[src/rtl/padovan_pkg.sv]
// Shared constants and checker state encoding for the Padovan stream sink.
package padovan_pkg;

  localparam int unsigned W_DEFAULT     = 16;
  localparam int unsigned DEPTH_DEFAULT = 8;
  localparam int unsigned DROP_CNT_W    = 8;

  typedef enum logic [1:0] {
    IDLE  = 2'd0,
    WARM  = 2'd1,
    CHECK = 2'd2,
    HALT  = 2'd3
  } state_e;

endpackage

[src/rtl/padovan_stream_sink_if.sv]
// Upstream term stream, downstream FIFO head and status flags of the sink.
interface padovan_stream_sink_if #(
  parameter int unsigned W = padovan_pkg::W_DEFAULT
);
  logic [W-1:0]                       in_f_n;
  logic [W-1:0]                       in_n;
  logic                               in_valid;
  logic [2*W-1:0]                     out_data;
  logic                               out_valid;
  logic                               out_ready;
  logic                               err_seq;
  logic                               err_idx;
  logic                               overflow;
  logic [padovan_pkg::DROP_CNT_W-1:0] drop_cnt;
  logic                               halted;

  modport master (
    output in_f_n, in_n, in_valid, out_ready,
    input  out_data, out_valid, err_seq, err_idx, overflow, drop_cnt, halted
  );

  modport slave (
    input  in_f_n, in_n, in_valid, out_ready,
    output out_data, out_valid, err_seq, err_idx, overflow, drop_cnt, halted
  );
endinterface

[src/rtl/padovan_sync_fifo.sv]
// Synchronous FIFO with a registered head and an occupancy counter 0..DEPTH.
module padovan_sync_fifo #(
  parameter int unsigned DW    = 32,
  parameter int unsigned DEPTH = 8
) (
  input  logic          clk,
  input  logic          rst,
  input  logic          push_c,
  input  logic [DW-1:0] wdata,
  input  logic          out_ready,
  output logic [DW-1:0] out_data,
  output logic          out_valid,
  output logic          drop_c
);

  localparam int unsigned AW = $clog2(DEPTH);
  localparam int unsigned CW = $clog2(DEPTH + 1);

  logic [DW-1:0] mem_q [DEPTH];
  logic [DW-1:0] mem_d [DEPTH];
  logic [AW-1:0] rd_ptr_q, rd_ptr_d;
  logic [AW-1:0] wr_ptr_q, wr_ptr_d;
  logic [CW-1:0] count_q, count_d;
  logic [DW-1:0] out_data_q, out_data_d;
  logic          out_valid_q, out_valid_d;

  logic pop_c;
  logic full_c;
  logic wr_en_c;

  assign pop_c   = out_valid_q && out_ready;
  assign full_c  = (count_q == CW'(DEPTH));
  // A full FIFO still accepts a write when the head leaves in the same cycle.
  assign wr_en_c = push_c && (!full_c || pop_c);
  assign drop_c  = push_c && !wr_en_c;

  always_comb begin
    mem_d       = mem_q;
    rd_ptr_d    = rd_ptr_q;
    wr_ptr_d    = wr_ptr_q;
    count_d     = count_q;
    out_data_d  = out_data_q;
    out_valid_d = out_valid_q;

    if (wr_en_c) begin
      mem_d[wr_ptr_q] = wdata;
      wr_ptr_d        = wr_ptr_q + AW'(1);
    end
    if (pop_c) begin
      rd_ptr_d = rd_ptr_q + AW'(1);
    end
    case ({wr_en_c, pop_c})
      2'b10:   count_d = count_q + CW'(1);
      2'b01:   count_d = count_q - CW'(1);
      default: count_d = count_q;
    endcase

    // The next head is either already stored or is the word being written now.
    out_valid_d = (count_d != '0);
    if (count_d != '0) begin
      if (wr_en_c && (rd_ptr_d == wr_ptr_q)) begin
        out_data_d = wdata;
      end else begin
        out_data_d = mem_q[rd_ptr_d];
      end
    end
  end

  always_ff @(posedge clk or negedge rst) begin
    if (!rst) begin
      mem_q       <= '{default: '0};
      rd_ptr_q    <= '0;
      wr_ptr_q    <= '0;
      count_q     <= '0;
      out_data_q  <= '0;
      out_valid_q <= 1'b0;
    end else begin
      mem_q       <= mem_d;
      rd_ptr_q    <= rd_ptr_d;
      wr_ptr_q    <= wr_ptr_d;
      count_q     <= count_d;
      out_data_q  <= out_data_d;
      out_valid_q <= out_valid_d;
    end
  end

  assign out_data  = out_data_q;
  assign out_valid = out_valid_q;

endmodule

[src/rtl/padovan_stream_sink.sv]
// Buffers an upstream Padovan stream in a FIFO and checks its recurrence and indices.
module padovan_stream_sink
  import padovan_pkg::*;
#(
  parameter int unsigned W     = W_DEFAULT,
  parameter int unsigned DEPTH = DEPTH_DEFAULT
) (
  input logic                 clk,
  input logic                 rst,
  padovan_stream_sink_if.slave bus
);

  state_e                state_q, state_d;
  logic                  warm_cnt_q, warm_cnt_d;
  logic [W-1:0]          t1_q, t1_d;
  logic [W-1:0]          t2_q, t2_d;
  logic [W-1:0]          t3_q, t3_d;
  logic [W-1:0]          prev_n_q, prev_n_d;
  logic                  err_seq_q, err_seq_d;
  logic                  err_idx_q, err_idx_d;
  logic                  overflow_q, overflow_d;
  logic                  halted_q, halted_d;
  logic [DROP_CNT_W-1:0] drop_cnt_q, drop_cnt_d;

  logic       push_req_c;
  logic       drop_c;
  logic [W:0] sum_c;
  logic       idx_ok_c;

  assign push_req_c = bus.in_valid && (state_q != HALT);
  assign sum_c      = {1'b0, t2_q} + {1'b0, t3_q};
  assign idx_ok_c   = (bus.in_n == prev_n_q + W'(1));

  padovan_sync_fifo #(
    .DW    (2 * W),
    .DEPTH (DEPTH)
  ) u_fifo (
    .clk       (clk),
    .rst       (rst),
    .push_c    (push_req_c),
    .wdata     ({bus.in_n, bus.in_f_n}),
    .out_ready (bus.out_ready),
    .out_data  (bus.out_data),
    .out_valid (bus.out_valid),
    .drop_c    (drop_c)
  );

  // Checker: dropped terms are still checked, only the FIFO write is lost.
  always_comb begin
    state_d    = state_q;
    warm_cnt_d = warm_cnt_q;
    t1_d       = t1_q;
    t2_d       = t2_q;
    t3_d       = t3_q;
    prev_n_d   = prev_n_q;
    err_seq_d  = err_seq_q;
    err_idx_d  = err_idx_q;
    overflow_d = overflow_q;
    drop_cnt_d = drop_cnt_q;

    case (state_q)
      IDLE: begin
        if (bus.in_valid) begin
          t1_d       = bus.in_f_n;
          prev_n_d   = bus.in_n;
          warm_cnt_d = 1'b0;
          state_d    = WARM;
        end
      end
      WARM, CHECK: begin
        if (bus.in_valid) begin
          t3_d     = t2_q;
          t2_d     = t1_q;
          t1_d     = bus.in_f_n;
          prev_n_d = bus.in_n;
          if (!idx_ok_c) begin
            err_idx_d = 1'b1;
          end
          if (state_q == CHECK) begin
            if ({1'b0, bus.in_f_n} != sum_c) begin
              err_seq_d = 1'b1;
            end
          end else begin
            warm_cnt_d = 1'b1;
            if (warm_cnt_q) begin
              state_d = CHECK;
            end
          end
        end else begin
          state_d = HALT;
        end
      end
      default: state_d = state_q;
    endcase

    if (drop_c) begin
      overflow_d = 1'b1;
      if (drop_cnt_q != '1) begin
        drop_cnt_d = drop_cnt_q + DROP_CNT_W'(1);
      end
    end

    halted_d = (state_d == HALT);
  end

  always_ff @(posedge clk or negedge rst) begin
    if (!rst) begin
      state_q    <= IDLE;
      warm_cnt_q <= 1'b0;
      t1_q       <= '0;
      t2_q       <= '0;
      t3_q       <= '0;
      prev_n_q   <= '0;
      err_seq_q  <= 1'b0;
      err_idx_q  <= 1'b0;
      overflow_q <= 1'b0;
      halted_q   <= 1'b0;
      drop_cnt_q <= '0;
    end else begin
      state_q    <= state_d;
      warm_cnt_q <= warm_cnt_d;
      t1_q       <= t1_d;
      t2_q       <= t2_d;
      t3_q       <= t3_d;
      prev_n_q   <= prev_n_d;
      err_seq_q  <= err_seq_d;
      err_idx_q  <= err_idx_d;
      overflow_q <= overflow_d;
      halted_q   <= halted_d;
      drop_cnt_q <= drop_cnt_d;
    end
  end

  assign bus.err_seq  = err_seq_q;
  assign bus.err_idx  = err_idx_q;
  assign bus.overflow = overflow_q;
  assign bus.drop_cnt = drop_cnt_q;
  assign bus.halted   = halted_q;

endmodule
[src/flat_wrapper.sv]
// flat-port wrapper written by rule: the top's interface ports become plain ports
module padovan_stream_sink_flat import padovan_pkg::*;
#(
  parameter int unsigned W     = W_DEFAULT,
  parameter int unsigned DEPTH = DEPTH_DEFAULT
)
  (clk, rst, bus_in_f_n, bus_in_n, bus_in_valid, bus_out_ready, bus_out_data, bus_out_valid, bus_err_seq, bus_err_idx, bus_overflow, bus_drop_cnt, bus_halted);
  padovan_stream_sink_if #(.W(W)) bus_i ();
  input logic clk;
  input logic rst;
  input wire logic [$bits(bus_i.in_f_n)-1:0] bus_in_f_n;
  input wire logic [$bits(bus_i.in_n)-1:0] bus_in_n;
  input wire logic [$bits(bus_i.in_valid)-1:0] bus_in_valid;
  input wire logic [$bits(bus_i.out_ready)-1:0] bus_out_ready;
  output wire logic [$bits(bus_i.out_data)-1:0] bus_out_data;
  output wire logic [$bits(bus_i.out_valid)-1:0] bus_out_valid;
  output wire logic [$bits(bus_i.err_seq)-1:0] bus_err_seq;
  output wire logic [$bits(bus_i.err_idx)-1:0] bus_err_idx;
  output wire logic [$bits(bus_i.overflow)-1:0] bus_overflow;
  output wire logic [$bits(bus_i.drop_cnt)-1:0] bus_drop_cnt;
  output wire logic [$bits(bus_i.halted)-1:0] bus_halted;
  assign bus_i.in_f_n = bus_in_f_n;
  assign bus_i.in_n = bus_in_n;
  assign bus_i.in_valid = bus_in_valid;
  assign bus_i.out_ready = bus_out_ready;
  assign bus_out_data = bus_i.out_data;
  assign bus_out_valid = bus_i.out_valid;
  assign bus_err_seq = bus_i.err_seq;
  assign bus_err_idx = bus_i.err_idx;
  assign bus_overflow = bus_i.overflow;
  assign bus_drop_cnt = bus_i.drop_cnt;
  assign bus_halted = bus_i.halted;
  padovan_stream_sink #(.W(W), .DEPTH(DEPTH)) u_core (.clk(clk), .rst(rst), .bus(bus_i));
endmodule
[config.mk]
export PLATFORM = asap7
export DESIGN_NAME = padovan_stream_sink_flat
export DESIGN_NICKNAME = d
export VERILOG_FILES = /design/src/rtl/padovan_pkg.sv /design/src/rtl/padovan_stream_sink_if.sv /design/src/rtl/padovan_sync_fifo.sv /design/src/rtl/padovan_stream_sink.sv /design/src/flat_wrapper.sv
export SDC_FILE = /design/constraint.sdc
export NUM_CORES = 1
export LEC_CHECK = 0
export BUFFER_PORTS_ARGS = -buffer_cell BUFx2_ASAP7_75t_R
export CORE_MARGIN = 1
export CORE_UTILIZATION = 45
export CORNER = BC
export CTS_BUF_LIST = BUFx16f_ASAP7_75t_R
export DETAILED_ROUTE_END_ITERATION = 8
export GPL_TIMING_DRIVEN = 0
export PLACE_DENSITY = 0.66
export SYNTH_ARGS = -nofsm -noshare
export SYNTH_HDL_FRONTEND = slang
export SYNTH_SLANG_ARGS = --single-unit
[constraint.sdc]
# times in ps, capacitances in fF
create_clock -name clk -period 310 [get_ports clk]
set_input_delay 31 -clock clk [delete_from_list [all_inputs] [get_ports clk]]
set_output_delay 31 -clock clk [all_outputs]
set_load 3 [all_outputs]
==> Word-level counts from Yosys, hierarchy flattened <==
Cells that the tools add are included.
{ "word_totals": {"regBits": 378, "input_bits": 36} }
{ "classes": {"n_addsub": 7, "n_lt_le_gt_ge": 3, "n_eq_ne": 14, "mux": 18, "n_bitwise": 3, "reduce_logical": 20} }
{ "op_table": {"columns": ["op", "n"], "rows": [
  ["bitwise mux 256 bit", 1],
  ["two-way mux 32 bit", 4],
  ["binary-select mux 32 bit (select 3 bit)", 1],
  ["demux 32 bit (select 3 bit)", 1],
  ["adder 16 x 16 -> 17 bit", 1],
  ["inequality test 16 x 17 -> 1 bit", 1],
  ["adder 16 x 1 -> 16 bit, second input constant", 1],
  ["== test 16 bit", 1],
  ["adder 8 x 1 -> 8 bit, second input constant", 1],
  ["greater-or-equal comparator 4 bit, second input constant", 2],
  ["two-way mux 2 bit", 4],
  ["inequality test 2 bit, second input constant", 4],
  ["inequality test 8 bit, second input constant", 1],
  ["NOT 3 -> 4 bit", 2],
  ["one-hot mux 4 bit (2 select lines)", 1],
  ["AND reduction 4 bit", 2],
  ["adder 3 x 1 -> 3 bit, second input constant", 2],
  ["== test 2 bit, second input constant", 3],
  ["logical AND 1 bit", 6],
  ["AND reduction 2 bit", 3],
  ["adder 4 x 1 -> 4 bit, second input constant", 1],
  ["== test 2 x 1 -> 1 bit, second input constant", 2],
  ["== test 4 bit, second input constant", 1],
  ["< comparator 4 x 1 -> 1 bit, second input constant", 1],
  ["15 further kinds", 18]
]} }

==> Depth between registers and ports, before layout <==
Gate-level depths: netlist of run 1.
{ "logic_depth": {"ltp_word": 7, "depth_mapped": 17, "depth_no_buf": 14} }

==> Cells and area by module <==
A second synthesis of run 1 with hierarchy kept.
{ "hier_totals": {"hier_cells": 2042, "area_unflattened_um2": 301.996} }
{ "modules_own_cells": {"columns": ["module", "instances", "cells_each", "area_each_um2", "seq_area_each_um2"], "rows": [
  ["padovan_sync_fifo", 1, 1562, 229.577, 113.345],
  ["padovan_stream_sink", 1, 480, 72.419, 29.947]
]} }

==> Worst setup path before layout of run 1 <==
Ideal clock, no wire load.
{ "synth_path": {"kind": "flip-flop to flip-flop", "start": "register u_core.state_q[0]", "end": "register u_core.u_fifo.out_data_q[10] (netlist: u_core.u_fifo.out_data[10])", "setup_ps": 15.2, "t_arrival_ps": 320.3, "setup_slack_ps": -25.5, "path_stages_with_launch": 18, "n_path_buf": 3, "synth_period_minus_slack_ps": 335.5, "cell_sequence": "DFFASRHQNx1 BUFx6f OA21x2 BUFx3 OR3x2 INVx3 FAx1 INVx1 FAx1 NAND2x1 OA21x2 XNOR2x1 OR3x1 NOR2x2 INVx3 BUFx3 OA211x2 AOI21x1"} }
{ "synth_via": {"elab_chain_len": 6, "word_cells_on_any_way": 9, "classes_between": "3 x eq/ne; 2 x mux; 4 x reduce/logical"} }
{ "synth_lines": {"columns": ["item", "line_no", "text"], "rows": [
  ["start: declaration", "padovan_stream_sink.sv:13", "state_e state_q, state_d;"],
  ["start signal: assignment", "padovan_stream_sink.sv:120", "state_q <= state_d;"],
  ["inequality test 2 bit (*)", "padovan_stream_sink.sv:30", "assign push_req_c = bus.in_valid && (state_q != HALT);"],
  ["logical AND 1 bit (*)", "padovan_stream_sink.sv:30", null],
  ["logical AND 1 bit (*)", "padovan_sync_fifo.sv:34", "assign wr_en_c = push_c && (!full_c || pop_c);"],
  ["== test 2 x 1 -> 1 bit / == test 2 bit (equally long branches)", "padovan_sync_fifo.sv:52", "case ({wr_en_c, pop_c})"],
  ["one-hot mux 4 bit (2 select lines) (*)", "padovan_sync_fifo.sv:52", null],
  ["named net u_core.u_fifo.count_d[3]", "padovan_sync_fifo.sv:23", "logic [CW-1:0] count_q, count_d;"],
  ["nonzero test 4 bit (*)", "padovan_sync_fifo.sv:60", "if (count_d != '0) begin"],
  ["end signal: assignment", "padovan_sync_fifo.sv:82", "out_data_q <= out_data_d;"],
  ["end: declaration", "padovan_sync_fifo.sv:24", "logic [DW-1:0] out_data_q, out_data_d;"]
]} }
The timed path passes the listed nets; every way through them passes the cells marked *.
A chain may end at the register's enable or synchronous reset.

==> Worst setup path after layout of run 1 <==
{ "layout_path": {"start": "register u_core.state_q[0]", "end": "register u_core.u_fifo.out_data_q[21] (netlist: u_core.u_fifo.out_data[21])"} }
The elaborated chain is that of the path after synthesis.

==> metrics.md, run 1 <==
| Metric | Value |
|---|---|
| Crit Path Max Fanout | 5 |
| Clk_skew | between 7 and 8 ps |
| Top cells by count, synth | DFFASRHQNx1 (378), AO21x1 (332), NOR2x1 (293), BUFx2 (189), AND3x1 (169) |
| Main synth FF type | DFFASRHQNx1 |
| Clk root buf | BUFx16f |
| Die Span Y | about 28 um |
| Final period utilization | 1.06 |
| Total leakage power | between 150 and 200 nW |
| Reg2reg start | u_core.state_q[0]$_DFF_PN0_ |
| DRC | 0 |
| Largest net degree at the start of global routing | between 100 and 150 |
| Final Hold Vio Count | 0 |
| Crit-path cells | OA21x2 > OR3x2 > INVx3 > FAx1 > INVx1 > FAx1 > NAND2x1 > OA21x2 > XNOR2x1 > OR3x1 > NOR2x2 > INVx4 > BUFx6f > BUFx6f > OA211x2 > AOI21x1 |
| Worst Hold Class | input port to asynchronous set/reset pin |
| Core area | 663 um2 |
| M2 WL | around 2700 um |
| Cell Area, Synth | about 300 um2 |
| M4 WL | ~900 um |
| Initial core utilization | 0.456 |
| Clk Latency, worst-skew pair | between 60 and 70 ps |
| Fmax achieved | 3030 MHz |
| Drt total wl | about 7400 um |
| Grt total ovfl | 0 |
| Max Buffers Root-to-Sink | 3 |
| Failing checks | negative setup slack |
| Final net count | 2555 |
| Crit path DAT | between 300 and 400 ps |
| Final Setup Violations | 32 |
| GR Util All Layers | 0.111 |
| Most instantiated library cell after synthesis | DFFASRHQNx1 |
| Reg2Reg Setup Slack | -20 ps |
| Ant diodes | 0 |
| Via count | roughly 21k |
| Vias in the first global route | around 19k |
| TritonCTS buffer count | 21 |
| Vias/cell | 7.77 |
| Worst slew margin | 0.0423 |
| Die area | roughly 800 um2 |
| Peak supply drop | ~8.5 mV |
| Slew @ Worst Pin | 306 ps |
| R2R Path End | u_core.u_fifo.out_data[21]$_DFFE_PN0P_ |
| Clock slew at reported path FFs | about 26 ps |
| Critical path type | flip-flop to flip-flop |
| Share of cells above drive strength 1 | 0.207 |
| Async S/R FF share, synth | 1.00 |
| Largest cells by area after synthesis | DFFASRHQNx1 (47%), AO21x1 (9.6%), NOR2x1 (8.5%), AOI211x1 (5.6%), AND3x1 (4.9%) |
| I/O Buffers | 80 |
| Crit path time final | 330 ps |
| Worst path required time | 353 ps |
| Synth Area per Inst | between 0.15 and 0.2 um2 |
| Distinct cells, synth | 38 |
| 1st-iter DRT viols | between 500 and 600 |
| Detailed placement HPWL | roughly 5200 um |
| Worst R2R Path Depth | 16 |
| CP max stage delay | 44 ps |
| DRT Pass-1 Iters | 4 |
| Final WS setup | -20.0 ps |
| FF+latch count, synth | ~380 |
| WL per Instance | between 2 and 3 um |
| Sequential element share of the synthesized area | 0.473 |
| Pwr per Cell Area | ~16000 nW/um2 |
| Clock sink count | 378 |
| Critical path launch point type | flip-flop |
| Routed M3 length | approximately 3600 um |
| Gpl congestion | roughly 0.59 |
| Top Ports | 81 |
| Post-synth top area cell | DFFASRHQNx1 |
| Maxcap violations | 0 |
| Status | finished with violations |
| Crit-path slowest cell | DFFASRHQNx1 |
| Synth warn | 1 |
| Syn Inst Count | about 2.0k |
| H-tree depth | 1 |
| Crit. End Element | flip-flop |
| Top cell type's share of synthesized area | 0.473 |
| Row count | 95 |
| Fin. max-slew vios | 0 |
| RSZ-0062 raised after global routing | yes |
| Hold slack | between 8 and 9 ps |
| CTS tree | built |
| Core Util, Final | 0.517 |
| Layout area overhead | 13.3% |
| First-pass GRT wire length | between 10000 and 15000 um |
| Die Wd | approximately 28 um |
| Antenna-violating nets left | 0 |
==> worst max-delay path: cells and delay by family (launching register included) <==
family / cells / cell delay (ps)
AND/OR/NAND/NOR: 4 / 79
AO/OA/AOI/OAI: 4 / 77
buffers and inverters: 5 / 61
flip-flops: 1 / 44
adder cells (fa/ha/maj): 2 / 34
XOR/XNOR: 1 / 9
==> routing by layer <==
metal	part of all wire	vias up	track usage
M1	-	7493	-
M2	0.37	12300	0.283
M5	0.017	4	0.0131
M3	0.49	1581	0.223
M6	0.00041	2	0
M4	0.12	114	0.0252
M7	0.00027	-	0
==> flip-flops by register name, indices dropped and copies added, names as in the netlist <==
name                     count
u_core.bus.drop_cnt          8
u_core.bus.overflow          1
u_core.t1_q                 16
u_core.t3_q                 16
u_core.u_fifo.rd_ptr_q       3
u_core.u_fifo.wr_ptr_q       3
u_core.prev_n_q             16
u_core.t2_q                 16
u_core.u_fifo.count_q        4
u_core.state_q               2
u_core.warm_cnt_q            1
u_core.bus.err_idx           1
u_core.bus.halted            1
u_core.u_fifo.mem_q        256
u_core.u_fifo.out_data      32
u_core.bus.err_seq           1
u_core.u_fifo.out_valid      1
==> cells by family after synthesis <==
kind of cell / count (synthesis) / share of synthesized area
AND/OR/NAND/NOR: 622 / 0.182
flip-flops: 378 / 0.473
adder cells (fa/ha/maj): 17 / 0.00809
AO/OA/AOI/OAI: 647 / 0.238
XOR/XNOR: 74 / 0.0392
other: 1 / 0.000144
buffers and inverters: 274 / 0.0595
==> where the power goes <==
group / internal (W) / total [W] / switching, W
Clock: 0.000637 / 0.00130 / 0.000663
Sequential: 0.00174 / 0.00180 / 0.0000653
Combinational: 0.000967 / 0.00256 / 0.00159
Total: 0.00334 / 0.00566 / 0.00232
==> how the worst max path moves through the flow <==
stage | from | to | slack (ps)
6_report | u_core.state_q[0]$_DFF_PN0_ | u_core.u_fifo.out_data[21]$_DFFE_PN0P_ | -20
5_1_grt | u_core.state_q[1]$_DFF_PN0_ | u_core.u_fifo.out_data[21]$_DFFE_PN0P_ | -28
4_1_cts | u_core.state_q[0]$_DFF_PN0_ | u_core.u_fifo.out_data[12]$_DFFE_PN0P_ | -27
3_5_place_dp | u_core.state_q[1]$_DFF_PN0_ | u_core.u_fifo.out_data[27]$_DFFE_PN0P_ | -59
3_3_place_gp | rst | u_core.u_fifo.mem_q[115]$_DFFE_PN0P_ | -228
2_1_floorplan | u_core.state_q[1]$_DFF_PN0_ | u_core.u_fifo.out_data[22]$_DFFE_PN0P_ | -20
==> final cells by class <==
type / instances / area [um2]
fillers: 3398 / 320
flip-flops and latches: 378 / 143
multi-input cells: 1360 / 142
tie cells: 378 / 16.5
plain buffers: 192 / 14.3
repair buffers: 106 / 9.43
well taps: 238 / 6.94
clock buffers: 21 / 6.74
inverters: 79 / 3.54
clock inverters: 15 / 0.977
==> cells in the final DEF, fill, tap and decap left out, types with 40 or more instances in the layout <==
cell	n
XNOR2x2	49
INVx1	79
NAND2x1	57
AOI211x1	97
AO21x1	332
OA211x2	43
NOR2x1	293
AND3x1	169
AOI21x1	102
BUFx2	267
DFFASRHQNx1	378
OAI21x1	40
OR3x1	46
TIEHIx1	378
==> stage by stage <==
step | instance area [um2] | worst slack, ps | total power [W] | std cells | TNS (ps)
2_1_floorplan | 320 | -19.7 | 0.00381 | 2390 | -586
3_3_place_gp | 332 | -228 | 0.00438 | 2708 | -78322
3_5_place_dp | 334 | -59.1 | 0.00434 | 2711 | -1778
4_1_cts | 343 | -27.4 | 0.00565 | 2766 | -781
5_1_grt | 343 | -27.6 | 0.00582 | 2767 | -788
6_report | 343 | -20.0 | 0.00566 | 2767 | -550
==> what timing repair did <==
item,CTS,global route
setup buffers,15,3
gates cloned,2,0
setup endpoints to repair,34,34
pin swaps,8,8
hold endpoints to repair,46,0
hold buffers,4,0
resized for setup,10,4
(Power assumes the default switching activity.)
==> inputs of run 2 (changes only) <==
--- a/config.mk
+++ b/config.mk
@@ -5,6 +5,7 @@
 export SDC_FILE = /design/constraint.sdc
 export NUM_CORES = 1
 export LEC_CHECK = 0
+export ABC_AREA = 1
 export BUFFER_PORTS_ARGS = -buffer_cell BUFx2_ASAP7_75t_R
 export CORE_MARGIN = 1
 export CORE_UTILIZATION = 45
@@ -12,7 +13,7 @@
 export CTS_BUF_LIST = BUFx16f_ASAP7_75t_R
 export DETAILED_ROUTE_END_ITERATION = 8
 export GPL_TIMING_DRIVEN = 0
-export PLACE_DENSITY = 0.66
+export PLACE_DENSITY = 0.65
 export SYNTH_ARGS = -nofsm -noshare
 export SYNTH_HDL_FRONTEND = slang
 export SYNTH_SLANG_ARGS = --single-unit
==> run 2 against run 1 <==
Effect of this change: the flow finishes with violations (max-slew violations); setup slack better by 24 ps; cell count increased by 7.4%; global-route usage down 0.40 points; register-to-register slack gained 24 ps; critical path depth decreased by 2; clock-buffer cell count increased by 2; hold slack lost 1.2 ps.
==> metrics.md, run 2 <==
| Metric | Value |
|---|---|
| Die Wd | 28.5 um (+2.0%) |
| Final net count | 2755 (+7.8%) |
| Clock sink count | 378 (unchanged) |
| WL per Instance | 2.44 um (-8.9%) |
| Final Setup Violations | 0 (-100%) |
| Vias/cell | 7.14 (-8.1%) |
| Hold slack | 7.01 ps (-1.15 ps) |
| CTS tree | built |
| Status | finished with violations |
| Total leakage power | 201 nW (+4.6%) |
| Synth warn | 1 (unchanged) |
| Gpl congestion | 0.591 (+0.66%) |
| Core area | 693 um2 (+4.4%) |
| Final Instance Count excl. Fillers | 2973 (+7.4%) |
| Commonest non-fill, non-tap cells in the layout | DFFASRHQNx1 (378), TIEHIx1 (378), NAND2x1 (289), AO21x1 (278), BUFx2 (222) |
| Clk root buf | BUFx16f |
| Share of cells above drive strength 1 | 0.276 (+0.0694) |
| Peak supply drop | 12.2 mV (+44%) |
| Top cells by count, synth | DFFASRHQNx1 (378), NAND2x1 (291), AO21x1 (278), OA21x2 (214), INVx1 (194) |
| H-tree depth | 1 (unchanged) |
| Largest net degree at the start of global routing | 102 (-21%) |
| Critical path type | flip-flop to flip-flop |
| Fin. max-slew vios | 10 (+10) |
| Vias in the first global route | 19.1k (-0.37%) |
| Top Ports | 81 (unchanged) |
| Crit path time final | 306 ps (-24.1 ps) |
| Detailed placement HPWL | 5420 um (+4.8%) |
| Placed Instances | 2895 (+6.8%) |
| Initial core utilization | 0.456 (-0.000681) |
| Die area | 812 um2 (+4.0%) |
| Cell Area, Synth | 316 um2 (+4.3%) |
| Crit Path Max Fanout | 5 (unchanged) |
| Layout area overhead | 13.2% |
| Most instantiated library cell after synthesis | DFFASRHQNx1 |
| First-pass GRT wire length | 11000 um (-1.4%) |
| Largest register FFs | 256 (unchanged) |
| Async S/R FF share, synth | 1.00 (unchanged) |
| Die Span Y | 28.5 um (+2.0%) |
| I/O Buffers | 64 (-20%) |
| Worst Hold Class | input port to flip-flop |
| Synth Area per Inst | 0.143 um2 (-4.9%) |
| Max Buffers Root-to-Sink | 3 (unchanged) |
| DRC | 0 (unchanged) |
| Reg2Reg Setup Slack | 4 ps (+24 ps) |
| Failing checks | max-slew violations |
| Row count | 97 (+2.1%) |
| Pwr per Cell Area | 21100 nW/um2 (+28%) |
| Sequential element share of the synthesized area | 0.454 (-0.0195) |
| Clock slew at reported path FFs | 16 ps (-10 ps) |
| Main synth FF type | DFFASRHQNx1 |
| Total Neg Setup Slack | 0 ps (+550 ps) |
| Critical path launch point type | flip-flop |
| Crit path DAT | 349 ps (-24 ps) |
| Grt total ovfl | 0 (unchanged) |
| Final period utilization | 0.987 (-0.0779) |
| GR Util All Layers | 0.107 (-0.00403) |
| Largest cells by area after synthesis | DFFASRHQNx1 (45%), NAND2x1 (8.1%), AO21x1 (7.7%), OA21x2 (6.9%), NOR2x1 (4.8%) |
| Antenna-violating nets left | 0 (unchanged) |
| Pwr Total | 0.00754 W (+33%) |
| RSZ-0062 raised after global routing | yes |
| Syn Inst Count | 2208 (+9.7%) |
| Worst path required time | 353 ps (about the same) |
| Maxcap violations | 0 (unchanged) |
| Via count | 21.2k (-1.2%) |
| TritonCTS buffer count | 22 (+4.8%) |
| Clk_skew | 7.00 ps (-0.612 ps) |
| Final Hold Vio Count | 0 (unchanged) |
| Largest Register | u_core.u_fifo.mem_q |
| FF+latch count, synth | 378 (unchanged) |
| Crit. End Element | flip-flop |
| Clk Latency, worst-skew pair | 61 ps (about the same) |
| Slew @ Worst Pin | 323 ps (+16.3 ps) |
| Ant diodes | 0 (unchanged) |
| Post-synth top area cell | DFFASRHQNx1 |
| Drt total wl | 7240 um (-2.1%) |
| Distinct cells, synth | 37 (-2.6%) |
| Core Util, Final | 0.516 (-0.00153) |
| Top cell type's share of synthesized area | 0.454 (-0.0195) |
| Worst slew margin | -0.00876 (-0.0510) |
| DRT Pass-1 Iters | 4 (unchanged) |
| 1st-iter DRT viols | 481 (-17%) |
| Fmax achieved | 3270 MHz (+7.9%) |
==> run 2: changes by cell type in the layout (fill, tap and decap cells not counted), moves of 45 or more <==
cell	previous run	this run
NAND2x1	57	289
OA21x2	19	214
AND3x1	169	32
NOR2x1	293	170
INVx1	79	196
AOI211x1	97	0
OAI21x1	40	97
AO21x1	332	278
OR3x1	46	0
BUFx2	267	222
==> run 2: routing by layer <==
layer	vias to the layer above	wire [um]	global-route usage
M7	-	0	0
M1	7717	-	-
M4	71	740	0.0181
M2	12200	2860	0.277
M3	1232	3560	0.218
M6	0	0	0
M5	0	84	0.00971
==> run 2: cell families (layout without fill, tap and decap cells) <==
family	Yosys count	after routing	synth area share
adders and majority gates	7	7	0.00360
AOI/OAI and AO/OA	711	711	0.228
and+or+nand+nor	675	675	0.209
buffers and inverters	362	507	0.0681
DFF	378	378	0.454
xor gates and xnor gates	74	74	0.0376
other	1	378	0.000138
==> run 2: final cells by class <==
cell class	instances	area [um2]
clock inverter	15	0.904
buffer	161	12.6
multi-input combinational	1467	151
fill	3616	336
tap	243	7.09
clock buffer	23	7.38
tie	378	16.5
sequential	378	143
timing repair buffer	108	9.48
inverter	200	8.88
==> run 2: per-stage QoR <==
stage | setup WS, ps | area [um2]
finish | 4.15 | 357
detailed placement | -25.6 | 345
CTS | 0.293 | 356
floorplan | 5.33 | 332
global route | -9.81 | 357
global placement | -242 | 344
==> run 2: path summary, 6_finish.rpt <==
path / startpoint / endpoint / cells after the start
worst min-delay path: bus_in_n[13] / u_core.prev_n_q[13]$_DFFE_PN0P_ / 3
worst min register to register: u_core.bus.err_seq$_DFFE_PN0P_ / u_core.bus.err_seq$_DFFE_PN0P_ / 1
max in group asynchronous: rst / u_core.prev_n_q[15]$_DFFE_PN0P_ / 6
worst max register to register: u_core.state_q[1]$_DFF_PN0_ / u_core.u_fifo.out_data[21]$_DFFE_PN0P_ / 14
min in group asynchronous: rst / u_core.u_fifo.mem_q[136]$_DFFE_PN0P_ / 4
worst max-delay path: u_core.state_q[1]$_DFF_PN0_ / u_core.u_fifo.out_data[21]$_DFFE_PN0P_ / 14
==> run 2: timing repair <==
item	CTS	global route
endpoints found under the hold margin	157	0
resized for setup	5	22
setup buffers	11	5
endpoints found under the setup margin	33	56
pin swaps	2	18
hold buffers	22	0
gates cloned	3	0
==> run 2: worst max-delay path: stages (launching register included) <==
cell and delay (ps):
DFFASRHQNx1 45, AND2x4 19, AO21x2 24, NOR2x2 11, FAx1 15, INVx1 14
FAx1 35, AO21x1 23, NAND2x2 17, INVx3 8, NAND3x2 21, BUFx6f 19
BUFx12f 15, NOR2x2 9, NOR2x2 7
==> run 2: power breakdown <==
| part | internal [W] | switching (W) | leakage (nW) |
|---|---|---|---|
| Clock | 0.000693 | 0.000671 | 8.02 |
| Combinational | 0.00171 | 0.00268 | 147 |
| Sequential | 0.00172 | 0.0000699 | 46.1 |
==> inputs of run 3 (changes only) <==
--- a/config.mk
+++ b/config.mk
@@ -13,7 +13,6 @@
 export CTS_BUF_LIST = BUFx16f_ASAP7_75t_R
 export DETAILED_ROUTE_END_ITERATION = 8
 export GPL_TIMING_DRIVEN = 0
-export PLACE_DENSITY = 0.65
 export SYNTH_ARGS = -nofsm -noshare
 export SYNTH_HDL_FRONTEND = slang
 export SYNTH_SLANG_ARGS = --single-unit
==> constraint.sdc (replaced) <==
# times in ps, capacitances in fF
create_clock -name clk -period 400 [get_ports clk]
set_input_delay 40 -clock clk [delete_from_list [all_inputs] [get_ports clk]]
set_output_delay 40 -clock clk [all_outputs]
set_load 3 [all_outputs]
==> run 3 against run 2 <==
Effect of this change: the run now ends clean; clock skew is 0.81 ps higher; sequential share of layout area is 0.34 points higher; utilization is 0.44 points lower; maximum frequency is 10% lower; clock power is 21% lower; non-clock buffer count is 35 lower; global-route usage is 0.28 points higher; combinational power is 24% lower; routed wire length is 2.3% higher; register-to-register slack better by 55 ps; setup slack better by 55 ps; critical endpoint is now u_core.u_fifo.out_data[30]$_DFFE_PN0P_.
==> metrics.md, run 3 (same netlist as run 2, synthesis figures left out) <==
| Metric | Value |
|---|---|
| Internal | 0.00314 W (-24%) |
| Layout area overhead | 12.2% |
| Clk_skew | 7.81 ps (+0.813 ps) |
| Crit-path cells | AND2x4 > AO21x2 > NOR2x2 > FAx1 > INVx1 > FAx1 > INVx1 > NOR2x1 > AOI21x1 > XOR2x2 > NAND3x2 > BUFx12f > NOR2x2 > NOR2x2 |
| Maxcap violations | 0 (unchanged) |
| Vias in the first global route | 19.1k (+0.0052%) |
| Ant diodes | 0 (unchanged) |
| Combinational group share of total power | 0.575 (-0.007) |
| I/O Buffers | 64 (unchanged) |
| Hold Path Origin | bus_in_n[13] |
| Drt total wl | 7410 um (+2.3%) |
| 1st-iter DRT viols | 386 (-20%) |
| Worst path required time | 446 ps (+93 ps) |
| Hold slack | 5.47 ps (-1.54 ps) |
| Critical path launch point type | flip-flop |
| Clock slew at reported path FFs | 16 ps (about the same) |
| Commonest non-fill, non-tap cells in the layout | DFFASRHQNx1 (378), TIEHIx1 (378), NAND2x1 (291), AO21x1 (278) |
| CP most frequent cell | NOR2x2 |
| Slew @ Worst Pin | 296 ps (-26.4 ps) |
| Crit path time final | 341 ps (+34.8 ps) |
| CTS tree | built |
| CP max stage delay | 48 ps (+3 ps) |
| Total Neg Setup Slack | 0 ps (unchanged) |
| Worst slew margin | 0.0738 (+0.0826) |
| Die area | 812 um2 (unchanged) |
| Critical path type | flip-flop to flip-flop |
| Final Hold Vio Count | 0 (unchanged) |
| Worst Hold Class | input port to flip-flop |
| Crit. End Element | flip-flop |
| Top Ports | 81 (unchanged) |
| Detailed placement HPWL | 5560 um (+2.6%) |
| Final period utilization | 0.852 (-0.135) |
| Sequential share of power | 0.239 (+0.002) |
| Fin. max-slew vios | 0 (-10) |
| Gpl congestion | 0.589 (-0.27%) |
| Clock sink count | 378 (unchanged) |
| Vias/cell | 7.15 (+0.17%) |
| Core Util, Final | 0.511 (-0.00438) |
| First-pass GRT wire length | 11200 um (+1.8%) |
| Pwr per Cell Area | 16300 nW/um2 (-23%) |
| Share of cells above drive strength 1 | 0.264 (-0.0122) |
| Post-Place Worst Slack | 60.5 ps (+86.1 ps) |
| Reg2reg start | u_core.state_q[1]$_DFF_PN0_ |
| Clk Latency, worst-skew pair | 63 ps (+2 ps) |
| Final net count | 2720 (-1.3%) |
| Filler Cell Count | 3707 (+2.5%) |
| Final WS setup | 59.4 ps (+55.2 ps) |
| Antenna-violating nets left | 0 (unchanged) |
| Clk root buf | BUFx16f |
| DRC | 0 (unchanged) |
| Largest net degree at the start of global routing | 110 (+7.8%) |
| Status | completed |
| Final Setup Violations | 0 (unchanged) |
| TritonCTS buffer count | 22 (unchanged) |
| GR Util All Layers | 0.110 (+0.00283) |
| Number of gates resized after cts | 0 (-5) |
| Via count | 21.0k (-0.94%) |
| Die Span Y | 28.5 um (unchanged) |
| Crit Path Max Fanout | 10 (+5) |
| Sw Ratio | 0.456 (+0.00275) |
| Crit-path slowest cell | DFFASRHQNx1 |
| RSZ-0062 raised after global routing | no |
| Largest Register | u_core.u_fifo.mem_q |
| Core area | 693 um2 (unchanged) |
| Largest register FFs | 256 (unchanged) |
| Die Wd | 28.5 um (unchanged) |
| Post-CTS Hold Fix Bufs | 5 (-77%) |
| Peak supply drop | 9.34 mV (-23%) |
| Max Buffers Root-to-Sink | 3 (unchanged) |
| CP Launch Point | u_core.state_q[1]$_DFF_PN0_ |
| Initial core utilization | 0.456 (unchanged) |
| DRT Pass-1 Iters | 4 (unchanged) |
| Clk pwr share | 0.186 (+0.005) |
| Row count | 97 (unchanged) |
| Post-CTS setup buffers | 0 (-11) |
| WL per Instance | 2.52 um (+3.5%) |
| Fmax achieved | 2940 MHz (-10%) |
| Total leakage power | 197 nW (-1.7%) |
| Grt total ovfl | 0 (unchanged) |
| Net Sw Power | 0.00264 W (-23%) |
| H-tree depth | 1 (unchanged) |
| Crit path DAT | 386 ps (+37 ps) |
## run 3: power by group through the flow
stage	combinational (W)	sequential [W]	clock [W]
floorplan	0.00279	0.00140	0
global placement	0.00331	0.00145	0
detailed placement	0.00334	0.00141	0
CTS	0.00335	0.00138	0.00109
global route	0.00348	0.00139	0.00113
finish	0.00332	0.00138	0.00107
## run 3: metrics by stage
stage / power [W] / area (um2) / cells
after floorplan: 0.00419 / 332 / 2585
after global placement: 0.00476 / 344 / 2892
after detailed placement: 0.00475 / 345 / 2895
after CTS: 0.00582 / 354 / 2940
after global routing: 0.00599 / 354 / 2940
final: 0.00578 / 354 / 2940
## run 3: path summary, 6_finish.rpt
check,depth (start not counted),slack [ps],to
setup / recovery,14,59,u_core.u_fifo.out_data[30]$_DFFE_PN0P_
hold / removal,2,5,u_core.u_fifo.mem_q[253]$_DFFE_PN0P_
setup reg to reg,14,59,u_core.u_fifo.out_data[30]$_DFFE_PN0P_
hold reg to reg,1,37,u_core.bus.overflow$_DFFE_PN0P_
max in group asynchronous,5,142,u_core.t2_q[7]$_DFFE_PN0P_
min in group asynchronous,3,16,u_core.u_fifo.out_data[22]$_DFFE_PN0P_
## run 3: routing by layer
layer  track usage  vias up  wire length [um]
M5          0.0119        2               127
M3           0.227     1103              3670
M7               0        -                 0
M1               -     7649                 -
M6               0        0                 3
M2           0.281    12200              2990
M4          0.0166       84               623
## run 3: area by class of cell
type / count / area, um2 / share of cell area
Multi-Input combinational cell: 1467 / 151 / 0.426
Buffer: 162 / 12.6 / 0.0356
Timing Repair Buffer: 72 / 6.33 / 0.0179
Tie cell: 378 / 16.5 / 0.0466
Clock buffer: 23 / 7.38 / 0.0208
Inverter: 200 / 8.88 / 0.0251
Clock inverter: 17 / 1.30 / 0.00366
Tap cell: 243 / 7.09 / 0.0200
Sequential cell: 378 / 143 / 0.404
## run 3: critical path, delay by kind of cell (launching register included)
family	cells	cell delay (ps)
adders and majority gates	2	32
xor gates and xnor gates	1	32
DFF	1	48
and+or+nand+nor	6	108
AOI/OAI and AO/OA	2	38
buffers and inverters	3	51
